Note: the PDK is modified. The flow below ran on ASAP7 with modified .lib files, in which the cells' delays, pin capacitances and power were randomly rescaled. The results are therefore not those of the original ASAP7. The other PDK files (.lef, .gds, wire RC) are unchanged.

File: config.mk
export PLATFORM = asap7
export DESIGN_NAME = psg_wt_fetch_sched_flat
export DESIGN_NICKNAME = d
export VERILOG_FILES = /design/src/rtl/psg_wt_fetch_sched_if.sv /design/src/rtl/psg_wt_fetch_sched.sv /design/src/flat_wrapper.sv
export SDC_FILE = /design/constraint.sdc
export NUM_CORES = 1
export LEC_CHECK = 0
export BC_NLDM_LIB_FILES = /design/modified/asap7sc7p5t_AO_RVT_FF_nldm_211120.lib /design/modified/asap7sc7p5t_INVBUF_RVT_FF_nldm_220122.lib /design/modified/asap7sc7p5t_OA_RVT_FF_nldm_211120.lib /design/modified/asap7sc7p5t_SIMPLE_RVT_FF_nldm_211120.lib /design/modified/asap7sc7p5t_SEQ_RVT_FF_nldm_220123.lib
export BUFFER_PORTS_ARGS = -buffer_cell BUFx2_ASAP7_75t_R
export CORE_MARGIN = 1
export CORE_UTILIZATION = 25
export CORNER = BC
export DETAILED_ROUTE_END_ITERATION = 6
export GPL_TIMING_DRIVEN = 0
export PLACE_DENSITY_LB_ADDON = 0.1
export RECOVER_POWER = 25
export SKIP_LAST_GASP = 1
export SYNTH_ARGS = -nofsm -noshare
export SYNTH_HDL_FRONTEND = slang
export SYNTH_SLANG_ARGS = --single-unit
File: constraint.sdc
# times in ps, capacitances in fF
create_clock -name clk -period 490 [get_ports clk]
set_clock_uncertainty 15 [all_clocks]
set_input_delay 122.5 -clock clk [delete_from_list [all_inputs] [get_ports clk]]
set_output_delay 122.5 -clock clk [all_outputs]
set_load 2 [all_outputs]
File: src/rtl/psg_wt_fetch_sched_if.sv
// Bus/request bundle between the PSG wave-table channels, the fetch scheduler
// and the upstream system-bus read port.
interface psg_wt_fetch_sched_if #(
    parameter int unsigned NCH = 8,
    parameter int unsigned AW  = 24,
    parameter int unsigned DW  = 16
);
    logic [NCH-1:0]    req;
    logic [NCH*AW-1:0] adr_i;
    logic              cyc_o;
    logic              stb_o;
    logic [AW-1:0]     adr_o;
    logic              ack_i;
    logic [DW-1:0]     dat_i;
    logic [NCH-1:0]    gnt;
    logic [2:0]        gntn;
    logic [DW-1:0]     dat_o;
    logic [NCH-1:0]    done;
    logic [NCH-1:0]    err;

    // Scheduler side: drives the bus cycle and the per-channel results.
    modport master (
        input  req, adr_i, ack_i, dat_i,
        output cyc_o, stb_o, adr_o, gnt, gntn, dat_o, done, err
    );

    // Channel/bus side: posts requests and answers the read.
    modport slave (
        output req, adr_i, ack_i, dat_i,
        input  cyc_o, stb_o, adr_o, gnt, gntn, dat_o, done, err
    );
endinterface

File: src/rtl/psg_wt_fetch_sched.sv
// Round-robin wave-table fetch scheduler: grants one channel at a time a single
// bus read, returns data with a done pulse, aborts stalled reads with err.
module psg_wt_fetch_sched #(
    parameter int unsigned NCH = 8,
    parameter int unsigned AW  = 24,
    parameter int unsigned DW  = 16,
    parameter int unsigned TMO = 255
) (
    input  logic                  clk,
    input  logic                  rst,
    input  logic                  ce,
    psg_wt_fetch_sched_if.master  bus
);
    localparam int unsigned IW = $clog2(NCH);

    typedef enum logic {IDLE, BUS} state_t;

    state_t         state_q, state_d;
    logic [NCH-1:0] gnt_q, gnt_d;
    logic [2:0]     gntn_q, gntn_d;
    logic [2:0]     ptr_q, ptr_d;
    logic [AW-1:0]  adr_q, adr_d;
    logic [DW-1:0]  dat_q, dat_d;
    logic [7:0]     tmr_q, tmr_d;
    logic [NCH-1:0] done_q, done_d;
    logic [NCH-1:0] err_q, err_d;

    logic [NCH-1:0] rot;
    logic           found;
    logic [2:0]     pick;
    logic [2:0]     ptr_next;

    // Requests rotated so bit 0 is the channel at ptr; first set bit wins.
    always_comb begin
        rot   = (bus.req >> ptr_q) | (bus.req << (32'(NCH) - 32'(ptr_q)));
        found = 1'b0;
        pick  = '0;
        for (int unsigned i = 0; i < NCH; i++) begin
            if (!found && rot[i[IW-1:0]]) begin
                found = 1'b1;
                pick  = 3'((32'(ptr_q) + i) % NCH);
            end
        end
    end

    assign ptr_next = (gntn_q == 3'(NCH - 1)) ? 3'd0 : gntn_q + 3'd1;

    always_comb begin
        state_d = state_q;
        gnt_d   = gnt_q;
        gntn_d  = gntn_q;
        ptr_d   = ptr_q;
        adr_d   = adr_q;
        dat_d   = dat_q;
        tmr_d   = tmr_q;
        done_d  = '0;
        err_d   = '0;
        case (state_q)
            IDLE: begin
                if (found) begin
                    state_d = BUS;
                    gnt_d   = NCH'(1) << pick;
                    gntn_d  = pick;
                    adr_d   = bus.adr_i[32'(pick)*AW +: AW];
                    tmr_d   = '0;
                end
            end
            BUS: begin
                // ack is checked first so a coincident timeout still completes.
                if (bus.ack_i) begin
                    dat_d   = bus.dat_i;
                    done_d  = gnt_q;
                    ptr_d   = ptr_next;
                    gnt_d   = '0;
                    state_d = IDLE;
                end else if (tmr_q == 8'(TMO - 1)) begin
                    err_d   = gnt_q;
                    ptr_d   = ptr_next;
                    gnt_d   = '0;
                    state_d = IDLE;
                end else begin
                    tmr_d = tmr_q + 8'd1;
                end
            end
            default: state_d = IDLE;
        endcase
    end

    // done/err are registered, so with ce low a pulse holds until the next ce edge.
    always_ff @(posedge clk) begin
        if (rst) begin
            state_q <= IDLE;
            gnt_q   <= '0;
            gntn_q  <= '0;
            ptr_q   <= '0;
            adr_q   <= '0;
            dat_q   <= '0;
            tmr_q   <= '0;
            done_q  <= '0;
            err_q   <= '0;
        end else if (ce) begin
            state_q <= state_d;
            gnt_q   <= gnt_d;
            gntn_q  <= gntn_d;
            ptr_q   <= ptr_d;
            adr_q   <= adr_d;
            dat_q   <= dat_d;
            tmr_q   <= tmr_d;
            done_q  <= done_d;
            err_q   <= err_d;
        end
    end

    assign bus.cyc_o = (state_q == BUS);
    assign bus.stb_o = (state_q == BUS);
    assign bus.adr_o = adr_q;
    assign bus.gnt   = gnt_q;
    assign bus.gntn  = gntn_q;
    assign bus.dat_o = dat_q;
    assign bus.done  = done_q;
    assign bus.err   = err_q;
endmodule
File: src/flat_wrapper.sv
// flat-port wrapper written by rule: the top's interface ports become plain ports
module psg_wt_fetch_sched_flat 
#(
    parameter int unsigned NCH = 8,
    parameter int unsigned AW  = 24,
    parameter int unsigned DW  = 16,
    parameter int unsigned TMO = 255
)
  (clk, rst, ce, bus_req, bus_adr_i, bus_ack_i, bus_dat_i, bus_cyc_o, bus_stb_o, bus_adr_o, bus_gnt, bus_gntn, bus_dat_o, bus_done, bus_err);
  psg_wt_fetch_sched_if #(.NCH(NCH), .AW(AW), .DW(DW)) bus_i ();
  input  logic clk;
  input  logic rst;
  input  logic ce;
  input wire logic [$bits(bus_i.req)-1:0] bus_req;
  input wire logic [$bits(bus_i.adr_i)-1:0] bus_adr_i;
  input wire logic [$bits(bus_i.ack_i)-1:0] bus_ack_i;
  input wire logic [$bits(bus_i.dat_i)-1:0] bus_dat_i;
  output wire logic [$bits(bus_i.cyc_o)-1:0] bus_cyc_o;
  output wire logic [$bits(bus_i.stb_o)-1:0] bus_stb_o;
  output wire logic [$bits(bus_i.adr_o)-1:0] bus_adr_o;
  output wire logic [$bits(bus_i.gnt)-1:0] bus_gnt;
  output wire logic [$bits(bus_i.gntn)-1:0] bus_gntn;
  output wire logic [$bits(bus_i.dat_o)-1:0] bus_dat_o;
  output wire logic [$bits(bus_i.done)-1:0] bus_done;
  output wire logic [$bits(bus_i.err)-1:0] bus_err;
  assign bus_i.req = bus_req;
  assign bus_i.adr_i = bus_adr_i;
  assign bus_i.ack_i = bus_ack_i;
  assign bus_i.dat_i = bus_dat_i;
  assign bus_cyc_o = bus_i.cyc_o;
  assign bus_stb_o = bus_i.stb_o;
  assign bus_adr_o = bus_i.adr_o;
  assign bus_gnt = bus_i.gnt;
  assign bus_gntn = bus_i.gntn;
  assign bus_dat_o = bus_i.dat_o;
  assign bus_done = bus_i.done;
  assign bus_err = bus_i.err;
  psg_wt_fetch_sched #(.NCH(NCH), .AW(AW), .DW(DW), .TMO(TMO)) u_core (.clk(clk), .rst(rst), .ce(ce), .bus(bus_i));
endmodule
File: asap7_excerpts/config.mk
# Some lines of asap7/config.mk
# A value set with ?= is a default, which the design's own settings replace.
export DONT_USE_CELLS          = *x1p*_ASAP7* *xp*_ASAP7*
export DONT_USE_CELLS          += SDF* ICG*
export IO_PLACER_H             ?= M4
export IO_PLACER_V             ?= M5
export MIN_ROUTING_LAYER       ?= M2
export MIN_CLK_ROUTING_LAYER   ?= M4
export MAX_ROUTING_LAYER       ?= M7
File: asap7_excerpts/tech.lef
# Some lines of asap7/lef/asap7_tech_1x_201209.lef
LAYER M2
  TYPE ROUTING ;
  DIRECTION HORIZONTAL ;
  WIDTH 0.018 ;
  PITCH 0.045 0.036 ;
END M2
LAYER M3
  TYPE ROUTING ;
  DIRECTION VERTICAL ;
  PITCH 0.036 ;
  WIDTH 0.018 ;
END M3
LAYER M4
  TYPE ROUTING ;
  DIRECTION HORIZONTAL ;
  PITCH 0.048 ;
  WIDTH 0.024 ;
END M4
LAYER M5
  TYPE ROUTING ;
  DIRECTION VERTICAL ;
  PITCH 0.048 ;
  WIDTH 0.024 ;
END M5
LAYER M6
  TYPE ROUTING ;
  DIRECTION HORIZONTAL ;
  PITCH 0.064 ;
  WIDTH 0.032 ;
END M6
LAYER M7
  TYPE ROUTING ;
  DIRECTION VERTICAL ;
  PITCH 0.064 ;
  WIDTH 0.032 ;
  TYPE ROUTING ;
  DIRECTION VERTICAL ;
END M7
# Some lines of asap7/lef/asap7sc7p5t_28_R_1x_220121a.lef
SITE asap7sc7p5t
  CLASS CORE ;
  SIZE 0.054 BY 0.270 ;
END asap7sc7p5t
File: asap7_excerpts/setRC.tcl
# Some lines of asap7/setRC.tcl
# kohm/um and fF/um, for estimates until the routed wires are extracted.
set_layer_rc -layer M2 -resistance 4.62311E-02 -capacitance 1.84542E-01
set_layer_rc -layer M3 -resistance 3.63251E-02 -capacitance 1.53955E-01
set_layer_rc -layer M4 -resistance 2.03083E-02 -capacitance 1.89434E-01
set_layer_rc -layer M5 -resistance 1.93005E-02 -capacitance 1.71593E-01
set_layer_rc -layer M6 -resistance 1.18619E-02 -capacitance 1.76146E-01
set_layer_rc -layer M7 -resistance 1.25311E-02 -capacitance 1.47030E-01
set_wire_rc -signal -resistance 3.23151E-02 -capacitance 1.73323E-01
set_wire_rc -clock -resistance 5.13971E-02 -capacitance 1.44549E-01
File: asap7_excerpts/modified/cells.lib
/* modified .lib: these are not the original PDK's values */
/* Excerpt of the modified library that the flow read. It holds, for a selection of cell families,
   the type with the most total area after synthesis (run 1). Some cells of the worst setup path
   after layout (run 1) are included. Some of that path's arcs have their delay table, with only the
   index points near the path's slews and loads. Of an arc's conditions, only those that set its
   delay on the path are kept. Further tables are examples, with their first few index points only.
   All files have the units and conditions of the first. Other cells, attributes and tables are
   omitted. */
/* /design/modified/asap7sc7p5t_AO_RVT_FF_nldm_211120.lib (modified) */
library (asap7sc7p5t_AO_RVT_FF_nldm_211120) {
  delay_model : table_lookup;
  capacitive_load_unit (1,ff);
  leakage_power_unit : "1pW";
  time_unit : "1ps";
  voltage_unit : "1V";
  nom_voltage : 0.77;
  lu_table_template (delay_template_7x7_x1) {
    variable_1 : input_net_transition;
    variable_2 : total_output_net_capacitance;
  }
  power_lut_template (power_template_7x7_x1) {
    variable_1 : input_transition_time;
    variable_2 : total_output_net_capacitance;
  }
  cell (AO21x1_ASAP7_75t_R) {
    area : 0.08748;
    leakage_power () {
      value : 112.361;
    }
    pin (Y) {
      direction : output;
      function : "(A1 * A2) + (B)";
      internal_power () {
        related_pin : "B";
        when : "(!A1 * !A2)";
        rise_power (power_template_7x7_x1) {
          index_1 ("5, 10, 20");
          index_2 ("0.72, 1.44");
          values ( \
            "0.132037, 0.138248", \
            "0.125697, 0.130808", \
            "0.121985, 0.126618" \
          );
        }
      }
    }
    pin (A1) {
      direction : input;
      capacitance : 0.589008;
      rise_capacitance : 0.589008;
      fall_capacitance : 0.581017;
    }
    pin (A2) {
      direction : input;
      capacitance : 0.602464;
      rise_capacitance : 0.602464;
      fall_capacitance : 0.602301;
    }
    pin (B) {
      direction : input;
      capacitance : 0.60274;
      rise_capacitance : 0.595477;
      fall_capacitance : 0.60274;
    }
  }
  cell (AO221x1_ASAP7_75t_R) {
    area : 0.1458;
    pin (Y) {
      direction : output;
      function : "(A1 * A2) + (B1 * B2) + (C)";
      timing () {
        related_pin : "A1";
        timing_sense : positive_unate;
        timing_type : combinational;
        when : "(A2 * !B1 * !B2 * !C)";
        cell_rise (delay_template_7x7_x1) {
          index_1 ("10, 20, 40");
          index_2 ("0.72, 1.44, 2.88");
          values ( \
            "29.0893, 32.5919, 38.6207", \
            "33.2455, 36.7345, 42.7429", \
            "40.2783, 43.8282, 49.8465" \
          );
        }
      }
    }
    pin (A1) {
      direction : input;
      capacitance : 0.498178;
      rise_capacitance : 0.491036;
      fall_capacitance : 0.498178;
    }
    pin (A2) {
      direction : input;
      capacitance : 0.465701;
      rise_capacitance : 0.463;
      fall_capacitance : 0.465701;
    }
    pin (B1) {
      direction : input;
      capacitance : 0.541913;
      rise_capacitance : 0.5419;
      fall_capacitance : 0.541913;
    }
    pin (B2) {
      direction : input;
      capacitance : 0.510707;
      rise_capacitance : 0.510707;
      fall_capacitance : 0.505885;
    }
    pin (C) {
      direction : input;
      capacitance : 0.507691;
      rise_capacitance : 0.500354;
      fall_capacitance : 0.507691;
    }
  }
}
/* /design/modified/asap7sc7p5t_INVBUF_RVT_FF_nldm_220122.lib (modified) */
library (asap7sc7p5t_INVBUF_RVT_FF_nldm_211120) {
  lu_table_template (delay_template_7x7_x1) {
    variable_1 : input_net_transition;
    variable_2 : total_output_net_capacitance;
  }
  cell (BUFx2_ASAP7_75t_R) {
    area : 0.0729;
    leakage_power () {
      value : 82.6297;
    }
    pin (Y) {
      direction : output;
      function : "A";
    }
    pin (A) {
      direction : input;
      capacitance : 0.611665;
      rise_capacitance : 0.611665;
      fall_capacitance : 0.611308;
    }
  }
  cell (BUFx3_ASAP7_75t_R) {
    area : 0.08748;
    pin (Y) {
      direction : output;
      function : "A";
      timing () {
        related_pin : "A";
        timing_sense : positive_unate;
        timing_type : combinational;
        cell_rise (delay_template_7x7_x1) {
          index_1 ("20, 40");
          index_2 ("2.88, 5.76, 11.52");
          values ( \
            "20.994, 24.4733, 30.7902", \
            "25.3542, 28.8726, 35.3003" \
          );
        }
      }
    }
    pin (A) {
      direction : input;
      capacitance : 0.735124;
      rise_capacitance : 0.734968;
      fall_capacitance : 0.735124;
    }
  }
  cell (INVx1_ASAP7_75t_R) {
    area : 0.04374;
    leakage_power () {
      value : 40.1179;
    }
    pin (Y) {
      direction : output;
      function : "!A";
      timing () {
        related_pin : "A";
        timing_sense : negative_unate;
        timing_type : combinational;
        cell_fall (delay_template_7x7_x1) {
          index_1 ("5, 10, 20");
          index_2 ("0.72, 1.44, 2.88, 5.76");
          values ( \
            "6.47711, 8.80273, 13.4265, 22.6309", \
            "8.15639, 10.9527, 15.6902, 24.8049", \
            "10.2691, 14.0211, 19.8153, 29.3239" \
          );
        }
      }
    }
    pin (A) {
      direction : input;
      capacitance : 0.74525;
      rise_capacitance : 0.745209;
      fall_capacitance : 0.74525;
    }
  }
}
/* /design/modified/asap7sc7p5t_OA_RVT_FF_nldm_211120.lib (modified) */
library (asap7sc7p5t_OA_RVT_FF_nldm_211120) {
  lu_table_template (delay_template_7x7_x1) {
    variable_1 : input_net_transition;
    variable_2 : total_output_net_capacitance;
  }
  cell (OA211x2_ASAP7_75t_R) {
    area : 0.11664;
    leakage_power () {
      value : 95.5869;
    }
    pin (Y) {
      direction : output;
      function : "(A1 * B * C) + (A2 * B * C)";
    }
    pin (A1) {
      direction : input;
      capacitance : 0.459991;
      rise_capacitance : 0.456143;
      fall_capacitance : 0.459991;
    }
    pin (A2) {
      direction : input;
      capacitance : 0.484856;
      rise_capacitance : 0.484557;
      fall_capacitance : 0.484856;
    }
    pin (B) {
      direction : input;
      capacitance : 0.371464;
      rise_capacitance : 0.371464;
      fall_capacitance : 0.365747;
    }
    pin (C) {
      direction : input;
      capacitance : 0.380172;
      rise_capacitance : 0.380172;
      fall_capacitance : 0.373271;
    }
  }
  cell (OA21x2_ASAP7_75t_R) {
    area : 0.10206;
    pin (Y) {
      direction : output;
      function : "(A1 * B) + (A2 * B)";
      timing () {
        related_pin : "A2";
        timing_sense : positive_unate;
        timing_type : combinational;
        cell_rise (delay_template_7x7_x1) {
          index_1 ("10, 20");
          index_2 ("1.44, 2.88");
          values ( \
            "21.2385, 24.4884", \
            "24.7281, 27.9695" \
          );
        }
      }
    }
    pin (A1) {
      direction : input;
      capacitance : 0.525603;
      rise_capacitance : 0.518602;
      fall_capacitance : 0.525603;
    }
    pin (A2) {
      direction : input;
      capacitance : 0.551216;
      rise_capacitance : 0.551216;
      fall_capacitance : 0.551158;
    }
    pin (B) {
      direction : input;
      capacitance : 0.540873;
      rise_capacitance : 0.540873;
      fall_capacitance : 0.534864;
    }
  }
}
/* /design/modified/asap7sc7p5t_SIMPLE_RVT_FF_nldm_211120.lib (modified) */
library (asap7sc7p5t_SIMPLE_RVT_FF_nldm_250407) {
  lu_table_template (delay_template_7x7) {
    variable_1 : input_net_transition;
    variable_2 : total_output_net_capacitance;
  }
  power_lut_template (power_template_7x7) {
    variable_1 : input_transition_time;
    variable_2 : total_output_net_capacitance;
  }
  cell (AND2x2_ASAP7_75t_R) {
    area : 0.08748;
    cell_leakage_power : 113.323;
    leakage_power () {
      value : 113.323;
    }
    pin (Y) {
      direction : output;
      function : "(A * B)";
      internal_power () {
        related_pin : "B";
        rise_power (power_template_7x7) {
          index_1 ("5, 10, 20");
          index_2 ("1.44, 2.88");
          values ( \
            "0.583249, 0.602726", \
            "0.574429, 0.591454", \
            "0.563331, 0.573861" \
          );
        }
      }
    }
    pin (A) {
      direction : input;
      capacitance : 0.503319;
      rise_capacitance : 0.503319;
      fall_capacitance : 0.49327;
    }
    pin (B) {
      direction : input;
      capacitance : 0.51354;
      rise_capacitance : 0.512764;
      fall_capacitance : 0.51354;
    }
  }
  cell (AND4x2_ASAP7_75t_R) {
    area : 0.11664;
    pin (Y) {
      direction : output;
      function : "(A * B * C * D)";
      timing () {
        related_pin : "D";
        timing_sense : positive_unate;
        timing_type : combinational;
        cell_fall (delay_template_7x7) {
          index_1 ("10, 20");
          index_2 ("2.88, 5.76");
          values ( \
            "21.6079, 26.2322", \
            "25.6517, 30.2865" \
          );
        }
      }
    }
    pin (A) {
      direction : input;
      capacitance : 0.584595;
      rise_capacitance : 0.583634;
      fall_capacitance : 0.584595;
    }
    pin (B) {
      direction : input;
      capacitance : 0.546141;
      rise_capacitance : 0.546141;
      fall_capacitance : 0.536417;
    }
    pin (C) {
      direction : input;
      capacitance : 0.544117;
      rise_capacitance : 0.544117;
      fall_capacitance : 0.534077;
    }
    pin (D) {
      direction : input;
      capacitance : 0.559897;
      rise_capacitance : 0.559897;
      fall_capacitance : 0.549015;
    }
  }
  cell (NAND2x1_ASAP7_75t_R) {
    area : 0.08748;
    cell_leakage_power : 86.1669;
    leakage_power () {
      value : 86.1669;
    }
    pin (Y) {
      direction : output;
      function : "(!A) + (!B)";
      timing () {
        related_pin : "A";
        timing_sense : negative_unate;
        timing_type : combinational;
        cell_rise (delay_template_7x7) {
          index_1 ("5, 10, 20");
          index_2 ("0.72, 1.44");
          values ( \
            "8.84063, 11.1232", \
            "10.7091, 13.0053", \
            "14.0155, 16.7476" \
          );
        }
      }
    }
    pin (A) {
      direction : input;
      capacitance : 1.01424;
      rise_capacitance : 1.01424;
      fall_capacitance : 0.982591;
    }
    pin (B) {
      direction : input;
      capacitance : 1.01572;
      rise_capacitance : 1.0142;
      fall_capacitance : 1.01572;
    }
  }
  cell (NOR2x1_ASAP7_75t_R) {
    area : 0.08748;
    cell_leakage_power : 55.9649;
    leakage_power () {
      value : 55.9649;
    }
    pin (Y) {
      direction : output;
      function : "(!A * !B)";
    }
    pin (A) {
      direction : input;
      capacitance : 1.08944;
      rise_capacitance : 1.05275;
      fall_capacitance : 1.08944;
    }
    pin (B) {
      direction : input;
      capacitance : 1.10419;
      rise_capacitance : 1.10419;
      fall_capacitance : 1.10223;
    }
  }
  cell (NOR3x2_ASAP7_75t_R) {
    area : 0.2916;
    pin (Y) {
      direction : output;
      function : "(!A * !B * !C)";
      timing () {
        related_pin : "C";
        timing_sense : negative_unate;
        timing_type : combinational;
        cell_rise (delay_template_7x7) {
          index_1 ("20, 40");
          index_2 ("5.76, 11.52, 23.04");
          values ( \
            "19.0263, 27.1859, 43.3498", \
            "21.86, 30.6803, 47.0513" \
          );
        }
      }
    }
    pin (A) {
      direction : input;
      capacitance : 2.90047;
      rise_capacitance : 2.90047;
      fall_capacitance : 2.88995;
    }
    pin (B) {
      direction : input;
      capacitance : 2.83544;
      rise_capacitance : 2.73629;
      fall_capacitance : 2.83544;
    }
    pin (C) {
      direction : input;
      capacitance : 2.63188;
      rise_capacitance : 2.52492;
      fall_capacitance : 2.63188;
    }
  }
  cell (OR3x1_ASAP7_75t_R) {
    area : 0.08748;
    cell_leakage_power : 106.298;
    leakage_power () {
      value : 106.298;
    }
    pin (Y) {
      direction : output;
      function : "(A) + (B) + (C)";
      timing () {
        related_pin : "B";
        timing_sense : positive_unate;
        timing_type : combinational;
        cell_fall (delay_template_7x7) {
          index_1 ("10, 20");
          index_2 ("1.44, 2.88, 5.76");
          values ( \
            "25.8008, 30.6068, 38.9648", \
            "28.2845, 33.1008, 41.4588" \
          );
        }
      }
    }
    pin (A) {
      direction : input;
      capacitance : 0.601399;
      rise_capacitance : 0.601399;
      fall_capacitance : 0.60027;
    }
    pin (B) {
      direction : input;
      capacitance : 0.564132;
      rise_capacitance : 0.553343;
      fall_capacitance : 0.564132;
    }
    pin (C) {
      direction : input;
      capacitance : 0.594567;
      rise_capacitance : 0.58251;
      fall_capacitance : 0.594567;
    }
  }
  cell (XNOR2x2_ASAP7_75t_R) {
    area : 0.16038;
    cell_leakage_power : 188.325;
    leakage_power () {
      value : 188.325;
    }
    pin (Y) {
      direction : output;
      function : "(A * B) + (!A * !B)";
      timing () {
        related_pin : "A";
        timing_sense : non_unate;
        timing_type : combinational;
        cell_rise (delay_template_7x7) {
          index_1 ("5, 10");
          index_2 ("1.44, 2.88");
          values ( \
            "21.5647, 23.9228", \
            "22.7663, 25.13" \
          );
        }
      }
    }
    pin (A) {
      direction : input;
      capacitance : 0.930726;
      rise_capacitance : 0.925214;
      fall_capacitance : 0.930726;
    }
    pin (B) {
      direction : input;
      capacitance : 0.872332;
      rise_capacitance : 0.872332;
      fall_capacitance : 0.789667;
    }
  }
}
/* /design/modified/asap7sc7p5t_SEQ_RVT_FF_nldm_220123.lib (modified) */
library (asap7sc7p5t_SEQ_RVT_FF_nldm_220123) {
  lu_table_template (delay_template_7x7) {
    variable_1 : input_net_transition;
    variable_2 : total_output_net_capacitance;
  }
  power_lut_template (passive_power_template_7x1) {
    variable_1 : input_transition_time;
  }
  cell (DFFHQNx1_ASAP7_75t_R) {
    area : 0.2916;
    leakage_power () {
      value : 108.503;
    }
    pin (QN) {
      direction : output;
      function : "IQN";
      timing () {
        related_pin : "CLK";
        timing_sense : non_unate;
        timing_type : rising_edge;
        cell_rise (delay_template_7x7) {
          index_1 ("5, 10, 20");
          index_2 ("0.72, 1.44, 2.88");
          values ( \
            "32.0672, 35.2319, 40.4063", \
            "33.5614, 36.6883, 41.8686", \
            "35.9971, 39.1638, 44.3372" \
          );
        }
      }
    }
    pin (CLK) {
      direction : input;
      capacitance : 0.53245;
      rise_capacitance : 0.527798;
      fall_capacitance : 0.53245;
      internal_power () {
        when : "(!D * !QN)";
        fall_power (passive_power_template_7x1) {
          index_1 ("5, 10");
          values ( \
            "0.525555, 0.521313" \
          );
        }
      }
    }
    pin (D) {
      direction : input;
      capacitance : 0.633777;
      rise_capacitance : 0.633777;
      fall_capacitance : 0.631641;
    }
    ff (IQN,IQNN) {
      clocked_on : "CLK";
      next_state : "!D";
    }
  }
}
# results with the modified .lib
### Yosys cells after proc, flatten, opt, wreduce, memory -nomap -nowiden

Cells that the tools add are included.

| word-level totals | value |
|---|---|
| register bits | 79 |
| input bits | 220 |
| word-level logic and storage cells | 88 |
| output and inout bits | 69 |

| operators by class | value |
|---|---|
| $mul | 1 |
| reduce and logical (&&, ||, !) cells | 20 |
| bitwise gates (word level) | 2 |
| mux-type cells | 36 |
| add/sub/neg operators | 10 |
| equality and inequality tests | 6 |
| shift operators | 4 |

Operators by type and width:

| operator | number |
|---|---|
| indexed part select 192 x 9 -> 24 bit | 1 |
| 2-to-1 mux 8 bit | 11 |
| 2-to-1 mux 3 bit | 11 |
| one-hot mux 8 bit (2 select lines) | 2 |
| left shift 8 x 32 -> 8 bit | 1 |
| adder 3 bit, second input constant | 4 |
| AND reduction 3 bit | 4 |
| 2-to-1 mux 1 bit | 11 |
| adder 8 x 1 -> 8 bit, second input constant | 1 |
| == test 8 bit, second input constant | 1 |
| bitwise OR 8 bit | 1 |
| left shift 1 x 3 -> 8 bit, first input constant | 1 |
| right shift 8 x 3 -> 8 bit | 1 |
| logical AND 1 bit | 7 |
| zero test 1 bit | 7 |
| adder 3 x 1 -> 3 bit, second input constant | 2 |
| adder 3 x 2 -> 3 bit, second input constant | 2 |
| multiplier 3 x 2 -> 5 bit, second input constant | 1 |
| subtractor 4 x 3 -> 5 bit, first input constant | 1 |
| != test 2 bit, second input constant | 2 |
| AND reduction 4 bit | 1 |
| == test 3 bit, second input constant | 1 |
| != test 3 bit, second input constant | 1 |
| != test 2 x 1 -> 1 bit, second input constant | 1 |
| other kinds (3) | 3 |

### Depth between registers and ports, before layout

Gate-level depths: netlist (run 1).

| depth | value |
|---|---|
| depth after elaboration | 28 |
| mapped depth | 16 |
| depth with buffers taken out | 11 |

### Worst setup path after synthesis (run 1)

No wires, ideal clock.

| timing | value |
|---|---|
| path type | input port to flip-flop |
| from | input bus_req[6] |
| to | register u_core.adr_q[10] (netlist: u_core.bus.adr_o[10]) |
| stages | 12 |
| arrival time | 463.2 ps |
| library setup time | 14.5 ps |
| required time | 460.5 ps |
| path buffers | 1 |
| slack | -2.6 ps |
| cells stage by stage | NAND2x1 OA211x2 OR3x1 OA211x2 AND4x1 OA211x2 NOR3x1 AND2x2 OA21x2 BUFx2 AO221x1 OA21x2 |

| on the way | value |
|---|---|
| longest elaborated chain between the ends | 26 |
| elaborated cells between the ends (all ways) | 36 |
| those cells by class | mul (1); shift (3); mux (16); bitwise (1); reduce/logical (15) |

Ends and longest elaborated chain:

| what | RTL line | RTL |
|---|---|---|
| start, declared | flat_wrapper.sv:14 | `input wire logic [$bits(bus_i.req)-1:0] bus_req;` |
| left shift 8 x 32 -> 8 bit / right shift 8 x 3 -> 8 bit (equally long branches) | psg_wt_fetch_sched.sv:35 | `rot = (bus.req >> ptr_q) \| (bus.req << (32'(NCH) - 32'(ptr_q)));` |
| bitwise OR 8 bit * | psg_wt_fetch_sched.sv:35 |  |
| 2-to-1 mux 1 bit | psg_wt_fetch_sched.sv:39 | `if (!found && rot[i[IW-1:0]]) begin` |
| zero test 1 bit | psg_wt_fetch_sched.sv:39 |  |
| logical AND 1 bit | psg_wt_fetch_sched.sv:39 |  |
| 2-to-1 mux 1 bit | psg_wt_fetch_sched.sv:39 |  |
| zero test 1 bit | psg_wt_fetch_sched.sv:39 |  |
| logical AND 1 bit | psg_wt_fetch_sched.sv:39 |  |
| [10 not listed] | n/a |  |
| zero test 1 bit | psg_wt_fetch_sched.sv:39 |  |
| logical AND 1 bit | psg_wt_fetch_sched.sv:39 |  |
| 2-to-1 mux 1 bit | psg_wt_fetch_sched.sv:39 |  |
| zero test 1 bit | psg_wt_fetch_sched.sv:39 |  |
| logical AND 1 bit | psg_wt_fetch_sched.sv:39 |  |
| 2-to-1 mux 3 bit | psg_wt_fetch_sched.sv:39 |  |
| multiplier 3 x 2 -> 5 bit | psg_wt_fetch_sched.sv:64 | `adr_d = bus.adr_i[32'(pick)*AW +: AW];` |
| indexed part select 192 x 9 -> 24 bit | psg_wt_fetch_sched.sv:64 |  |
| end signal, assigned | psg_wt_fetch_sched.sv:106 | `adr_q <= adr_d;` |
| end, declared | psg_wt_fetch_sched.sv:22 | `logic [AW-1:0] adr_q, adr_d;` |

Mark *: on every way between the ends. The rest lies on a longest branch, timed or not.
A chain may end at the register's enable or synchronous reset.

### Worst setup path in the final report (run 1)

| timing | value |
|---|---|
| from | input bus_req[7] |
| to | register u_core.adr_q[15] (netlist: u_core.bus.adr_o[15]) |

Same word-level chain as after synthesis.

### Cells and area after synthesis (run 1), for the excerpt's cell types

Cells by type:

| cell type | number | total area (sq um) |
|---|---|---|
| DFFHQNx1 | 79 | 23.036 |
| AND2x2 | 110 | 9.623 |
| AO21x1 | 74 | 6.474 |
| OA211x2 | 52 | 6.065 |
| OR3x1 | 64 | 5.599 |
| BUFx2 | 76 | 5.540 |
| OA21x2 | 54 | 5.511 |
| AO221x1 | 36 | 5.249 |
| NAND2x1 | 46 | 4.024 |
| INVx1 | 87 | 3.805 |
| BUFx3 | 12 | 1.050 |
| XNOR2x2 | 4 | 0.642 |
| NOR2x1 | 7 | 0.612 |
| other types (29) | 144 | 17.860 |
| total | 845 | 95.091 |

### Worst setup path after layout (run 1), arc by arc

Loads are pin plus wire capacitance. Wire resistance can move a delay away from a plain table lookup.

| launch | value |
|---|---|
| path type | input port to flip-flop |
| input arrival | 122.5 ps |

Arcs:

| cell type | timing arc | edge in and out | wire delay to the input (ps) | input transition (ps) | fanout | load capacitance (fF) | arc delay (ps) | arrival at the output (ps) |
|---|---|---|---|---|---|---|---|---|
| BUFx2 | A->Y | rise->rise | 0.0 | 0.1 | 4 | 3.99 | 18.1 | 140.7 |
| INVx1 | A->Y | rise->fall | 0.1 | 18.2 | 3 | 2.59 | 17.8 | 158.6 |
| OA211x2 | A2->Y | fall->fall | 0.4 | 23.7 | 1 | 0.68 | 33.5 | 192.5 |
| OR3x1 | B->Y | fall->fall | 0.1 | 11.8 | 4 | 3.72 | 33.0 | 225.5 |
| OA211x2 | C->Y | fall->fall | 0.8 | 27.6 | 3 | 2.63 | 47.4 | 273.7 |
| AND4x2 | D->Y | fall->fall | 0.1 | 18.4 | 5 | 3.23 | 25.4 | 299.3 |
| OA211x2 | B->Y | fall->fall | 0.3 | 14.2 | 2 | 3.83 | 41.7 | 341.2 |
| NOR3x2 | C->Y | fall->rise | 0.8 | 23.0 | 7 | 7.27 | 21.2 | 363.2 |
| AND2x4 | B->Y | rise->rise | 1.0 | 33.6 | 8 | 6.17 | 28.4 | 392.6 |
| OA21x2 | B->Y | rise->rise | 0.7 | 17.1 | 8 | 6.69 | 33.0 | 426.3 |
| BUFx3 | A->Y | rise->rise | 2.6 | 34.0 | 10 | 6.93 | 28.3 | 457.2 |
| AO221x1 | A1->Y | rise->rise | 0.7 | 21.9 | 1 | 1.50 | 37.6 | 495.5 |
| OA21x2 | A2->Y | rise->rise | 0.3 | 19.5 | 1 | 0.70 | 22.9 | 518.7 |

| end of the path | value |
|---|---|
| arrival time | 518.8 ps |
| required time | 526.0 ps |
| slack | 7.2 ps |

# results with the modified .lib
==> flow_summary.yaml, run 1 <==
outcome:
  run_status: "finished, final reports clean"
floorplan:
  die_height_microns: 21.5
  start_util: 0.255
  chipWidth_microns: 21.5
  core_sq_um: 373
  fp.dieArea_sq_um: 462
  io_pins: 289
  fp-row-count: 71
sta:
  rsz0062_at_grt: "no"
  final.period_utilization: 0.985
  slew_headroom: 0.787
  fin_hold_ws_ps: 34.6
  period_needed_ps: 483
  fin_ws_ps: 7.25
  drv_slew: 0
  setup_violations: 0
  fmax_ghz: 2.07
  worst_pin_slew_ps: 68.2
  hold_viol_final: 0
clocking:
  cts.reportedPaths.clkPinSlew_ps: 25
  cts-root-buf: "BUFx4"
  cts_buffer_depth: 2
  h-tree-depth: 3
  cts_tree: "built"
  clock_sinks: 79
  cts_buffers: 9
  clk_latency_ps: 61
power_and_ir_drop:
  pwr-share-seq: 0.224
  p_sw_w: 0.000337
  combPwrFrac: 0.593
  powerDensity_nw_per_um2: 7230
  p_leak_nw: 84.7
  swShare: 0.378
  pwr-share-clk: 0.183
  p_int_w: 0.000554
  vdd_drop_max_mv: 1.40
min_path:
  worstHoldStart: "u_core.bus.gnt[6]$_SDFFE_PP0P_"
  hp-class: "register to register"
setup_path:
  crit_chain: "BUFx2, INVx1, OA211x2, OR3x1, OA211x2, AND4x2, OA211x2, NOR3x2, AND2x4, OA21x2, BUFx3, AO221x1, OA21x2"
  r2r-start: "u_core.ptr_q[1]$_SDFFE_PP0P_"
  critPathLaunchType: "input pin"
  crit_fanout: 10
  rrSetupSlack_ps: 13
  slowest_delay_ps: 47
  crit_arrival_ps: 519
  path_buf_inv: 3
  cp-end-kind: "register"
  critPathRequiredTime_ps: 526
  cp_slowest_cell: "OA211x2"
  cp_common_cell: "OA211x2"
  crit_type: "input pin to register"
  startpoint: "bus_req[7]"
  critPathTopFamily: "compound AO/OA/AOI/OAI gates"
yosys:
  syn_nets: 1065
  synth_warnings: 1
  synth_common_cells: "AND2x2, INVx1, DFFHQNx1"
  async_flop_share: 0
  synth_ff_type: "DFFHQNx1"
  synth.most_common_cell: "AND2x2"
  synth_area_sq_um: 95.1
  syn_inst: 845
  synth_seq_cells: 79
  synth_top_area_frac: 0.242
  ys_types: 42
  ys_seq_area_frac: 0.242
  yosys.area.top_type: "DFFHQNx1"
  syn_area_per_cell_sq_um: 0.113
  synth_area_leaders: "DFFHQNx1, AND2x2, AO21x1, OA211x2, OR3x1"
grt:
  grt_usage: 0.0932
  grt-ovfl-total: 0
  grt_max_degree: 14
  grt_pass1_wl_microns: 5180
  grt_pass1_vias: 8619
finish:
  area_growth_pct: 29.7
  diodes: 0
  num-nets-final: 1372
  drive_gt1_frac: 0.575
  design_area_sq_um: 123
  instances_no_fill: 1298
routing:
  drt_wl_total_microns: 3680
  drc_errors: 0
  initialDrtViolationCount: 270
  drt_pass1_iterations: 4
  vias_per_cell: 7.17
  vias: 9302
  drtAntennaViolNets: 0
  wl_per_cell_microns: 2.83
placed_design:
  post_dp_cell_area_sq_um: 120
  hpwl_microns: 3020
  portBuffers: 287
  dp_cells: 1274
  dp_slack_ps: -83.8
  finalWeightedCongestion: 0.560
run:
  drv_cap: 0
## cell type report
cell class	count	area, sq um
plain buffers	94	7.73
clock buffers	10	0.991
clock inverters	5	0.408
fillers	2002	249
inverters	89	3.95
multi-input cells	583	61.2
flip-flops and latches	79	23.1
well taps	142	4.14
repair buffers	296	21.8
## metal layers
metal	global-route usage	vias to the layer above	wire (microns)
M1	-	3600	-
M2	0.216	4965	1540
M3	0.165	544	1530
M4	0.0324	193	317
M5	0.0471	0	284
M6	0	0	0
M7	0	-	0
## worst register-to-register path, stage delays in order (launching register included)
cell,delay (ps)
DFFHQNx2,52
BUFx6f,26
NAND2x1,16
OA211x2,39
OR4x1,39
BUFx6f,22
AO31x2,18
OA31x2,21
OA211x2,38
OA21x2,28
NAND2x2,19
BUFx4f,26
BUFx3,28
OR3x1,18
AND4x1,34
OA31x2,32
## through the flow
stage / setup TNS [ps] / power (W) / util
2_1_floorplan: 0 / 0.000584 / -
3_3_place_gp: -2576 / 0.000721 / 0.323
3_5_place_dp: -2513 / 0.000720 / 0.323
4_1_cts: 0 / 0.000887 / 0.328
5_1_grt: 0 / 0.000927 / 0.331
6_report: 0 / 0.000891 / 0.331
## final timing paths
kind         cells past startpoint                                 to
max                             13  u_core.bus.adr_o[15]$_SDFFE_PP0P_
min                              2     u_core.bus.err[6]$_SDFFE_PP0P_
max reg2reg                     15  u_core.bus.adr_o[19]$_SDFFE_PP0P_
min reg2reg                      2     u_core.bus.err[6]$_SDFFE_PP0P_
## cells by family (layout without fill, tap and decap cells)
kind of cell	after synthesis	in the layout	synth area share
AOI/OAI and AO/OA	273	273	0.337
xor gates and xnor gates	7	7	0.0118
buffers and inverters	183	494	0.119
DFF	79	79	0.242
and+or+nand+nor	303	303	0.290
## layout by cell type, fill, tap and decap left out, types with 7 or more instances in the layout
cell type    n
AND3x1      20
BUFx6f       9
AO21x1      74
OAI22x1      8
OA31x2       7
OAI21x1      8
OR3x1       64
DFFHQNx1    77
AND4x1      30
INVx1       86
BUFx2      356
OR2x2        8
AO221x1     36
OA211x2     52
BUFx3       23
NAND2x1     45
OA21x2      54
BUFx4        9
AO32x1      11
AND2x2     109
OR4x1        7
## sequential cells by signal (all words and copies together) (netlist names)
name,flops
u_core.bus.adr_o,24
u_core.bus.err,8
u_core.bus.gntn,3
u_core.ptr_q,3
u_core.tmr_q,8
u_core.bus.cyc_o,1
u_core.bus.gnt,8
u_core.bus.dat_o,16
u_core.bus.done,8
## power by group through the flow
stage          Combinational [W]  Clock [W]  Sequential (W)
4_1_cts                 0.000520   0.000167        0.000200
3_5_place_dp            0.000514          0        0.000207
6_report                0.000528   0.000163        0.000200
2_1_floorplan           0.000378          0        0.000206
5_1_grt                 0.000551   0.000176        0.000200
3_3_place_gp            0.000515          0        0.000206
## repair_timing
action | in CTS | in global routing
setup buffers | 3 | 6
pin swaps | 2 | 4
hold buffers | 0 | 0
setup endpoints to repair | 23 | 25
gates resized for setup | 8 | 16
No activity file was read; power rests on OpenSTA's default activity.
==> run 2, diff against run 1 <==
--- a/config.mk
+++ b/config.mk
@@ -5,6 +5,7 @@
 export SDC_FILE = /design/constraint.sdc
 export NUM_CORES = 1
 export LEC_CHECK = 0
+export ABC_AREA = 1
 export BC_NLDM_LIB_FILES = /design/modified/asap7sc7p5t_AO_RVT_FF_nldm_211120.lib /design/modified/asap7sc7p5t_INVBUF_RVT_FF_nldm_220122.lib /design/modified/asap7sc7p5t_OA_RVT_FF_nldm_211120.lib /design/modified/asap7sc7p5t_SIMPLE_RVT_FF_nldm_211120.lib /design/modified/asap7sc7p5t_SEQ_RVT_FF_nldm_220123.lib
 export BUFFER_PORTS_ARGS = -buffer_cell BUFx2_ASAP7_75t_R
 export CORE_MARGIN = 1
# results with the modified .lib
==> run 2 against run 1 <==
Effect of this change:
- via count increased by 5.7%
- sequential power about the same
- synthesized cell count up 26%
- clock power is 74% higher
- largest cell class unchanged
- largest power group unchanged
==> flow_summary.yaml, run 2 <==
outcome:
  run_status: "finished, final reports clean"
sta:
  period_needed_ps: 478
  slew_headroom: 0.767
  setup_violations: 0
  fin_hold_ws_ps: 29.9
  hold_viol_final: 0
  drv_slew: 0
  worst_pin_slew_ps: 74.6
  rsz0062_at_grt: "yes"
  final.period_utilization: 0.975
  fmax_ghz: 2.09
grt:
  grt-ovfl-total: 0
  grt_usage: 0.0833
  grt_max_degree: 15
  grt_pass1_vias: 9549
  grt_pass1_wl_microns: 5610
routing:
  drtAntennaViolNets: 0
  wl_per_cell_microns: 2.57
  drt_wl_total_microns: 3940
  m4_wirelength_microns: 358
  drt-m2-wl_microns: 1540
  initialDrtViolationCount: 64
  vias: 9832
  drt_pass1_iterations: 3
  drc_errors: 0
  wl_m3_microns: 1800
  vias_per_cell: 6.43
yosys:
  syn_inst: 1063
  ys_seq_area_frac: 0.197
  yosys.area.top_type: "DFFHQNx1"
  ys_types: 38
  synth_comb_area_leader: "simple AND/OR/NAND/NOR gates"
  async_flop_share: 0
  synth_warnings: 1
  synth_area_leaders: "DFFHQNx1, OAI21x1, NOR2x1, NAND2x1, NAND3x1"
  syn_nets: 1283
  yosys.area_share.simple: 0.439
  synth_compound_area_frac: 0.234
  synth_ff_type: "DFFHQNx1"
  synth_fa_ha_area_frac: 0
  synth_area_sq_um: 117
  syn_area_per_cell_sq_um: 0.110
  synth_common_cells: "NOR2x1, INVx1, OAI21x1"
  synth.most_common_cell: "NOR2x1"
  synth_top_area_frac: 0.197
  synth-xor-area-share: 0.0123
  synth_seq_cells: 79
finish:
  drive_gt1_frac: 0.383
  num-fill-cells: 2338
  design_area_sq_um: 146
  utilization: 0.316
  num-nets-final: 1586
  largest_reg_flops: 24
  area_growth_pct: 24.7
  multiInputGateArea_sq_um: 80.1
  layout_commonest_cell: "BUFx2"
  seqCellArea_sq_um: 23.0
  diodes: 0
  final_cell_mix: "BUFx2, NOR2x1, INVx1, OAI21x1, NAND2x1"
floorplan:
  fp-row-count: 79
  core_sq_um: 461
  fp.dieArea_sq_um: 558
  io_pins: 289
  start_util: 0.254
  die_height_microns: 23.6
  chipWidth_microns: 23.6
setup_path:
  cp-end-kind: "register"
  crit_fanout: 10
  crit_type: "input pin to register"
  critPathLaunchType: "input pin"
  critPathRequiredTime_ps: 518
  crit_arrival_ps: 506
power_and_ir_drop:
  combPwrFrac: 0.559
  pwr-share-clk: 0.259
  p_int_w: 0.000637
  vdd_drop_max_mv: 3.59
  p_sw_w: 0.000460
  p_leak_nw: 97.5
  powerDensity_nw_per_um2: 7520
  pwr-share-seq: 0.183
  swShare: 0.419
clocking:
  clock_sinks: 79
  cts-root-buf: "BUFx8"
  cts_tree: "built"
  h-tree-depth: 3
  clk_latency_ps: 52
  cts_hold_buf: 0
  cts.reportedPaths.clkPinSlew_ps: 18
  cts_buffers: 9
  cts_buffer_depth: 2
run:
  drv_cap: 0
placed_design:
  portBuffers: 287
  hpwl_microns: 3340
  post_dp_cell_area_sq_um: 143
  finalWeightedCongestion: 0.541
min_path:
  hp-class: "register to register"
==> run 2: cell types whose count changed after synthesis, sizes merged, moves of 53 or more <==
cell,delta
AND2,-53
INV,+71
OR3,-58
NAND2,+79
NAND3,+60
NOR2,+157
OAI21,+121
==> run 2: logic make-up (layout without fill, tap and decap cells) <==
group,Yosys count,after routing
AND/OR/NAND/NOR,497,497
AO/OA/AOI/OAI,247,247
buffers and inverters,231,539
flip-flops,79,79
XOR/XNOR,9,9
==> run 2: worst max-delay path, cell delays in order <==
cell and delay (ps):
BUFx2 15, NAND2x1 11, INVx1 22, NOR2x1 20, NAND2x1 15, NOR2x1 13
NOR2x1 11, AOI21x1 20, INVx2 24, NOR3x1 24, NAND2x1 20, NOR2x1 16
INVx1 15, NAND2x1 13, NOR2x2 22, BUFx2 44, NOR3x1 23, OAI21x1 23
NOR2x1 13, NOR2x1 9
==> run 2: cell type report <==
class,count,share of cell area
Multi-Input combinational cell,753,0.549
Sequential cell,79,0.158
Timing Repair Buffer,292,0.146
Inverter,160,0.0496
Buffer,71,0.0461
Tap cell,158,0.0316
Clock buffer,12,0.0164
Clock inverter,4,0.00240
==> run 2: power groups by stage <==
| stage | registers, W | logic (W) | clock network [W] |
|---|---|---|---|
| after floorplan | 0.000206 | 0.000465 | 0 |
| after global placement | 0.000207 | 0.000613 | 0 |
| after detailed placement | 0.000207 | 0.000613 | 0 |
| after CTS | 0.000201 | 0.000615 | 0.000288 |
| after global routing | 0.000201 | 0.000644 | 0.000295 |
| final | 0.000200 | 0.000613 | 0.000284 |
==> run 2: repair_timing <==
| item | in CTS | in global routing |
|---|---|---|
| endpoints found under the setup margin | 0 | 15 |
| gates resized for setup | 0 | 6 |
| setup buffers | 0 | 5 |
==> run 2: path summary, 6_finish.rpt <==
path	endpoint	from	depth (start not counted)	slack, ps
worst max-delay path	u_core.bus.adr_o[22]$_SDFFE_PP0P_	bus_req[5]	20	12
worst min-delay path	u_core.bus.gntn[2]$_SDFFE_PP0P_	u_core.bus.gntn[2]$_SDFFE_PP0P_	1	30
worst max register to register	u_core.bus.adr_o[18]$_SDFFE_PP0P_	u_core.ptr_q[0]$_SDFFE_PP0P_	17	22
worst min register to register	u_core.bus.gntn[2]$_SDFFE_PP0P_	u_core.bus.gntn[2]$_SDFFE_PP0P_	1	30
==> run 2: per-stage QoR <==
stage / worst slack, ps / setup TNS (ps) / cells / power, W
6_report: 12.1 / 0 / 1529 / 0.00110
3_3_place_gp: -45.9 / -1206 / 1508 / 0.000820
5_1_grt: -3.26 / -4.90 / 1529 / 0.00114
4_1_cts: 12.3 / 0 / 1524 / 0.00110
3_5_place_dp: -45.1 / -1183 / 1508 / 0.000820
2_1_floorplan: 22.6 / 0 / 1063 / 0.000671
==> run 2: per-layer routing <==
layer	vias to the layer above	global-route usage
M7	-	0
M6	0	0
M5	2	0.0276
M4	202	0.0403
M3	484	0.161
M2	5142	0.179
M1	4002	-
==> run 3, diff against run 2 <==
--- a/config.mk
+++ b/config.mk
@@ -8,6 +8,7 @@
 export ABC_AREA = 1
 export BC_NLDM_LIB_FILES = /design/modified/asap7sc7p5t_AO_RVT_FF_nldm_211120.lib /design/modified/asap7sc7p5t_INVBUF_RVT_FF_nldm_220122.lib /design/modified/asap7sc7p5t_OA_RVT_FF_nldm_211120.lib /design/modified/asap7sc7p5t_SIMPLE_RVT_FF_nldm_211120.lib /design/modified/asap7sc7p5t_SEQ_RVT_FF_nldm_220123.lib
 export BUFFER_PORTS_ARGS = -buffer_cell BUFx2_ASAP7_75t_R
+export CORE_ASPECT_RATIO = 1.2
 export CORE_MARGIN = 1
 export CORE_UTILIZATION = 25
 export CORNER = BC
# results with the modified .lib
==> run 3 against run 2 <==
Effect of this change:
- critical path depth unchanged
- flip-flop and latch count unchanged
- sequential power about the same
- largest power group unchanged
- non-clock buffer count up 5
==> flow_summary.yaml, run 3 (synthesized netlist as in run 2, its figures left out) <==
routing:
  drt_wl_total_microns: 4020
  drtAntennaViolNets: 0
  drc_errors: 0
  wl_per_cell_microns: 2.59
  vias: 9721
  drt_pass1_iterations: 3
  vias_per_cell: 6.27
  initialDrtViolationCount: 91
sta:
  rsz0062_at_grt: "yes"
  fin_hold_ws_ps: 30.5
  hold_viol_final: 0
  setup_violations: 0
  fmax_ghz: 2.12
  slew_headroom: 0.776
  final.period_utilization: 0.962
  period_needed_ps: 471
  drv_slew: 0
  worst_pin_slew_ps: 71.5
placed_design:
  post_dp_cell_area_sq_um: 143
  dp_cells: 1524
  finalWeightedCongestion: 0.552
  portBuffers: 287
  hpwl_microns: 3380
setup_path:
  crit_type: "input pin to register"
  crit_chain: "BUFx2, INVx1, NOR2x1, OAI21x1, NAND2x1, NAND2x1, NAND2x2, INVx2, NAND3x2, NOR3x1, NAND2x1, NOR2x1, INVx1, NAND2x1, NOR2x2, BUFx2, NOR3x1, OAI21x1, NOR2x1, NOR2x1"
  cp_slowest_cell: "BUFx2"
  r2r.worst_path.cells: 21
  critPathRequiredTime_ps: 520
  crit_arrival_ps: 501
  critPathLaunchType: "input pin"
  cp-end-kind: "register"
  crit_fanout: 10
  slowest_delay_ps: 45
finish:
  final_cell_mix: "BUFx2, NOR2x1, INVx1, OAI21x1, NAND2x1"
  diodes: 0
  instances_no_fill: 1550
  num-nets-final: 1591
  design_area_sq_um: 147
  largest_reg_flops: 24
  utilization: 0.317
  layout_commonest_cell: "BUFx2"
  area_growth_pct: 25.6
  drive_gt1_frac: 0.385
run:
  drv_cap: 0
floorplan:
  io_pins: 289
  core_sq_um: 463
  fp-row-count: 87
  fp.dieArea_sq_um: 559
  chipWidth_microns: 21.7
  die_height_microns: 25.7
  start_util: 0.253
clocking:
  h-tree-depth: 3
  cts.reportedPaths.clkPinSlew_ps: 16
  clk_latency_ps: 54
  cts_tree: "built"
  clock_sinks: 79
  cts_buffer_depth: 2
  cts-root-buf: "BUFx8"
  cts_buffers: 9
min_path:
  hold_depth: 2
  hp-class: "register to register"
grt:
  grt_pass1_wl_microns: 5870
  grt_usage: 0.0868
  grt-ovfl-total: 0
  grt_max_degree: 16
  grt_pass1_vias: 9468
power_and_ir_drop:
  p_leak_nw: 97.9
  powerDensity_nw_per_um2: 7390
  p_total_w: 0.00109
  vdd_drop_max_mv: 1.95
outcome:
  run_status: "finished, final reports clean"
==> run 3: changes by cell type in the layout (fill, tap and decap cells not counted), sizes merged <==
cell / change
BUF: +4
CKINVDC: +1
==> run 3: report_power, final <==
part | internal [W] | switching, W | total (W)
Sequential | 0.000192 | 0.00000871 | 0.000201
Clock | 0.000155 | 0.000110 | 0.000265
Combinational | 0.000274 | 0.000346 | 0.000620
Total | 0.000621 | 0.000465 | 0.00109
==> run 3: per-stage QoR <==
stage | setup TNS (ps) | setup slack [ps]
final | 0 | 18.8
after detailed placement | -1149 | -46.1
after floorplan | 0 | 22.6
after CTS | 0 | 12.9
after global placement | -1157 | -46.4
after global routing | -1.33 | -0.834
==> run 3: path summary, 6_finish.rpt <==
kind	to	slack (ps)	startpoint
setup / recovery	u_core.bus.adr_o[22]$_SDFFE_PP0P_	19	bus_req[2]
hold / removal	u_core.tmr_q[2]$_SDFFE_PP0P_	31	u_core.tmr_q[2]$_SDFFE_PP0P_
setup reg to reg	u_core.bus.adr_o[17]$_SDFFE_PP0P_	26	u_core.ptr_q[0]$_SDFFE_PP0P_
hold reg to reg	u_core.tmr_q[2]$_SDFFE_PP0P_	31	u_core.tmr_q[2]$_SDFFE_PP0P_
==> run 3: per-layer routing <==
layer / track usage / up-vias / wire length, microns
M1: - / 4013 / -
M2: 0.181 / 5094 / 1540
M3: 0.174 / 482 / 1910
M4: 0.0465 / 132 / 437
M5: 0.0219 / 0 / 126
M6: 0 / 0 / 0
M7: 0 / - / 0
==> run 3: critical path: cells and delay by family <==
family,cells,cell delay (ps)
AO/OA/AOI/OAI,2,36
AND/OR/NAND/NOR,13,231
buffers and inverters,5,103
==> run 3: final cells by class <==
type / instances / area (sq um)
fill: 2493 / 316
multi-input combinational: 753 / 80.1
sequential: 79 / 23.0
timing repair buffer: 297 / 21.8
inverter: 160 / 7.23
buffer: 71 / 6.84
tap: 174 / 5.07
clock buffer: 11 / 2.07
clock inverter: 5 / 0.700
==> run 3: timing repair <==
action                     in CTS  in global routing
setup endpoints to repair       0                 17
setup buffers                   0                 10
hold buffers                    0                  0
resized for setup               0                 10
hold endpoints to repair        0                  0
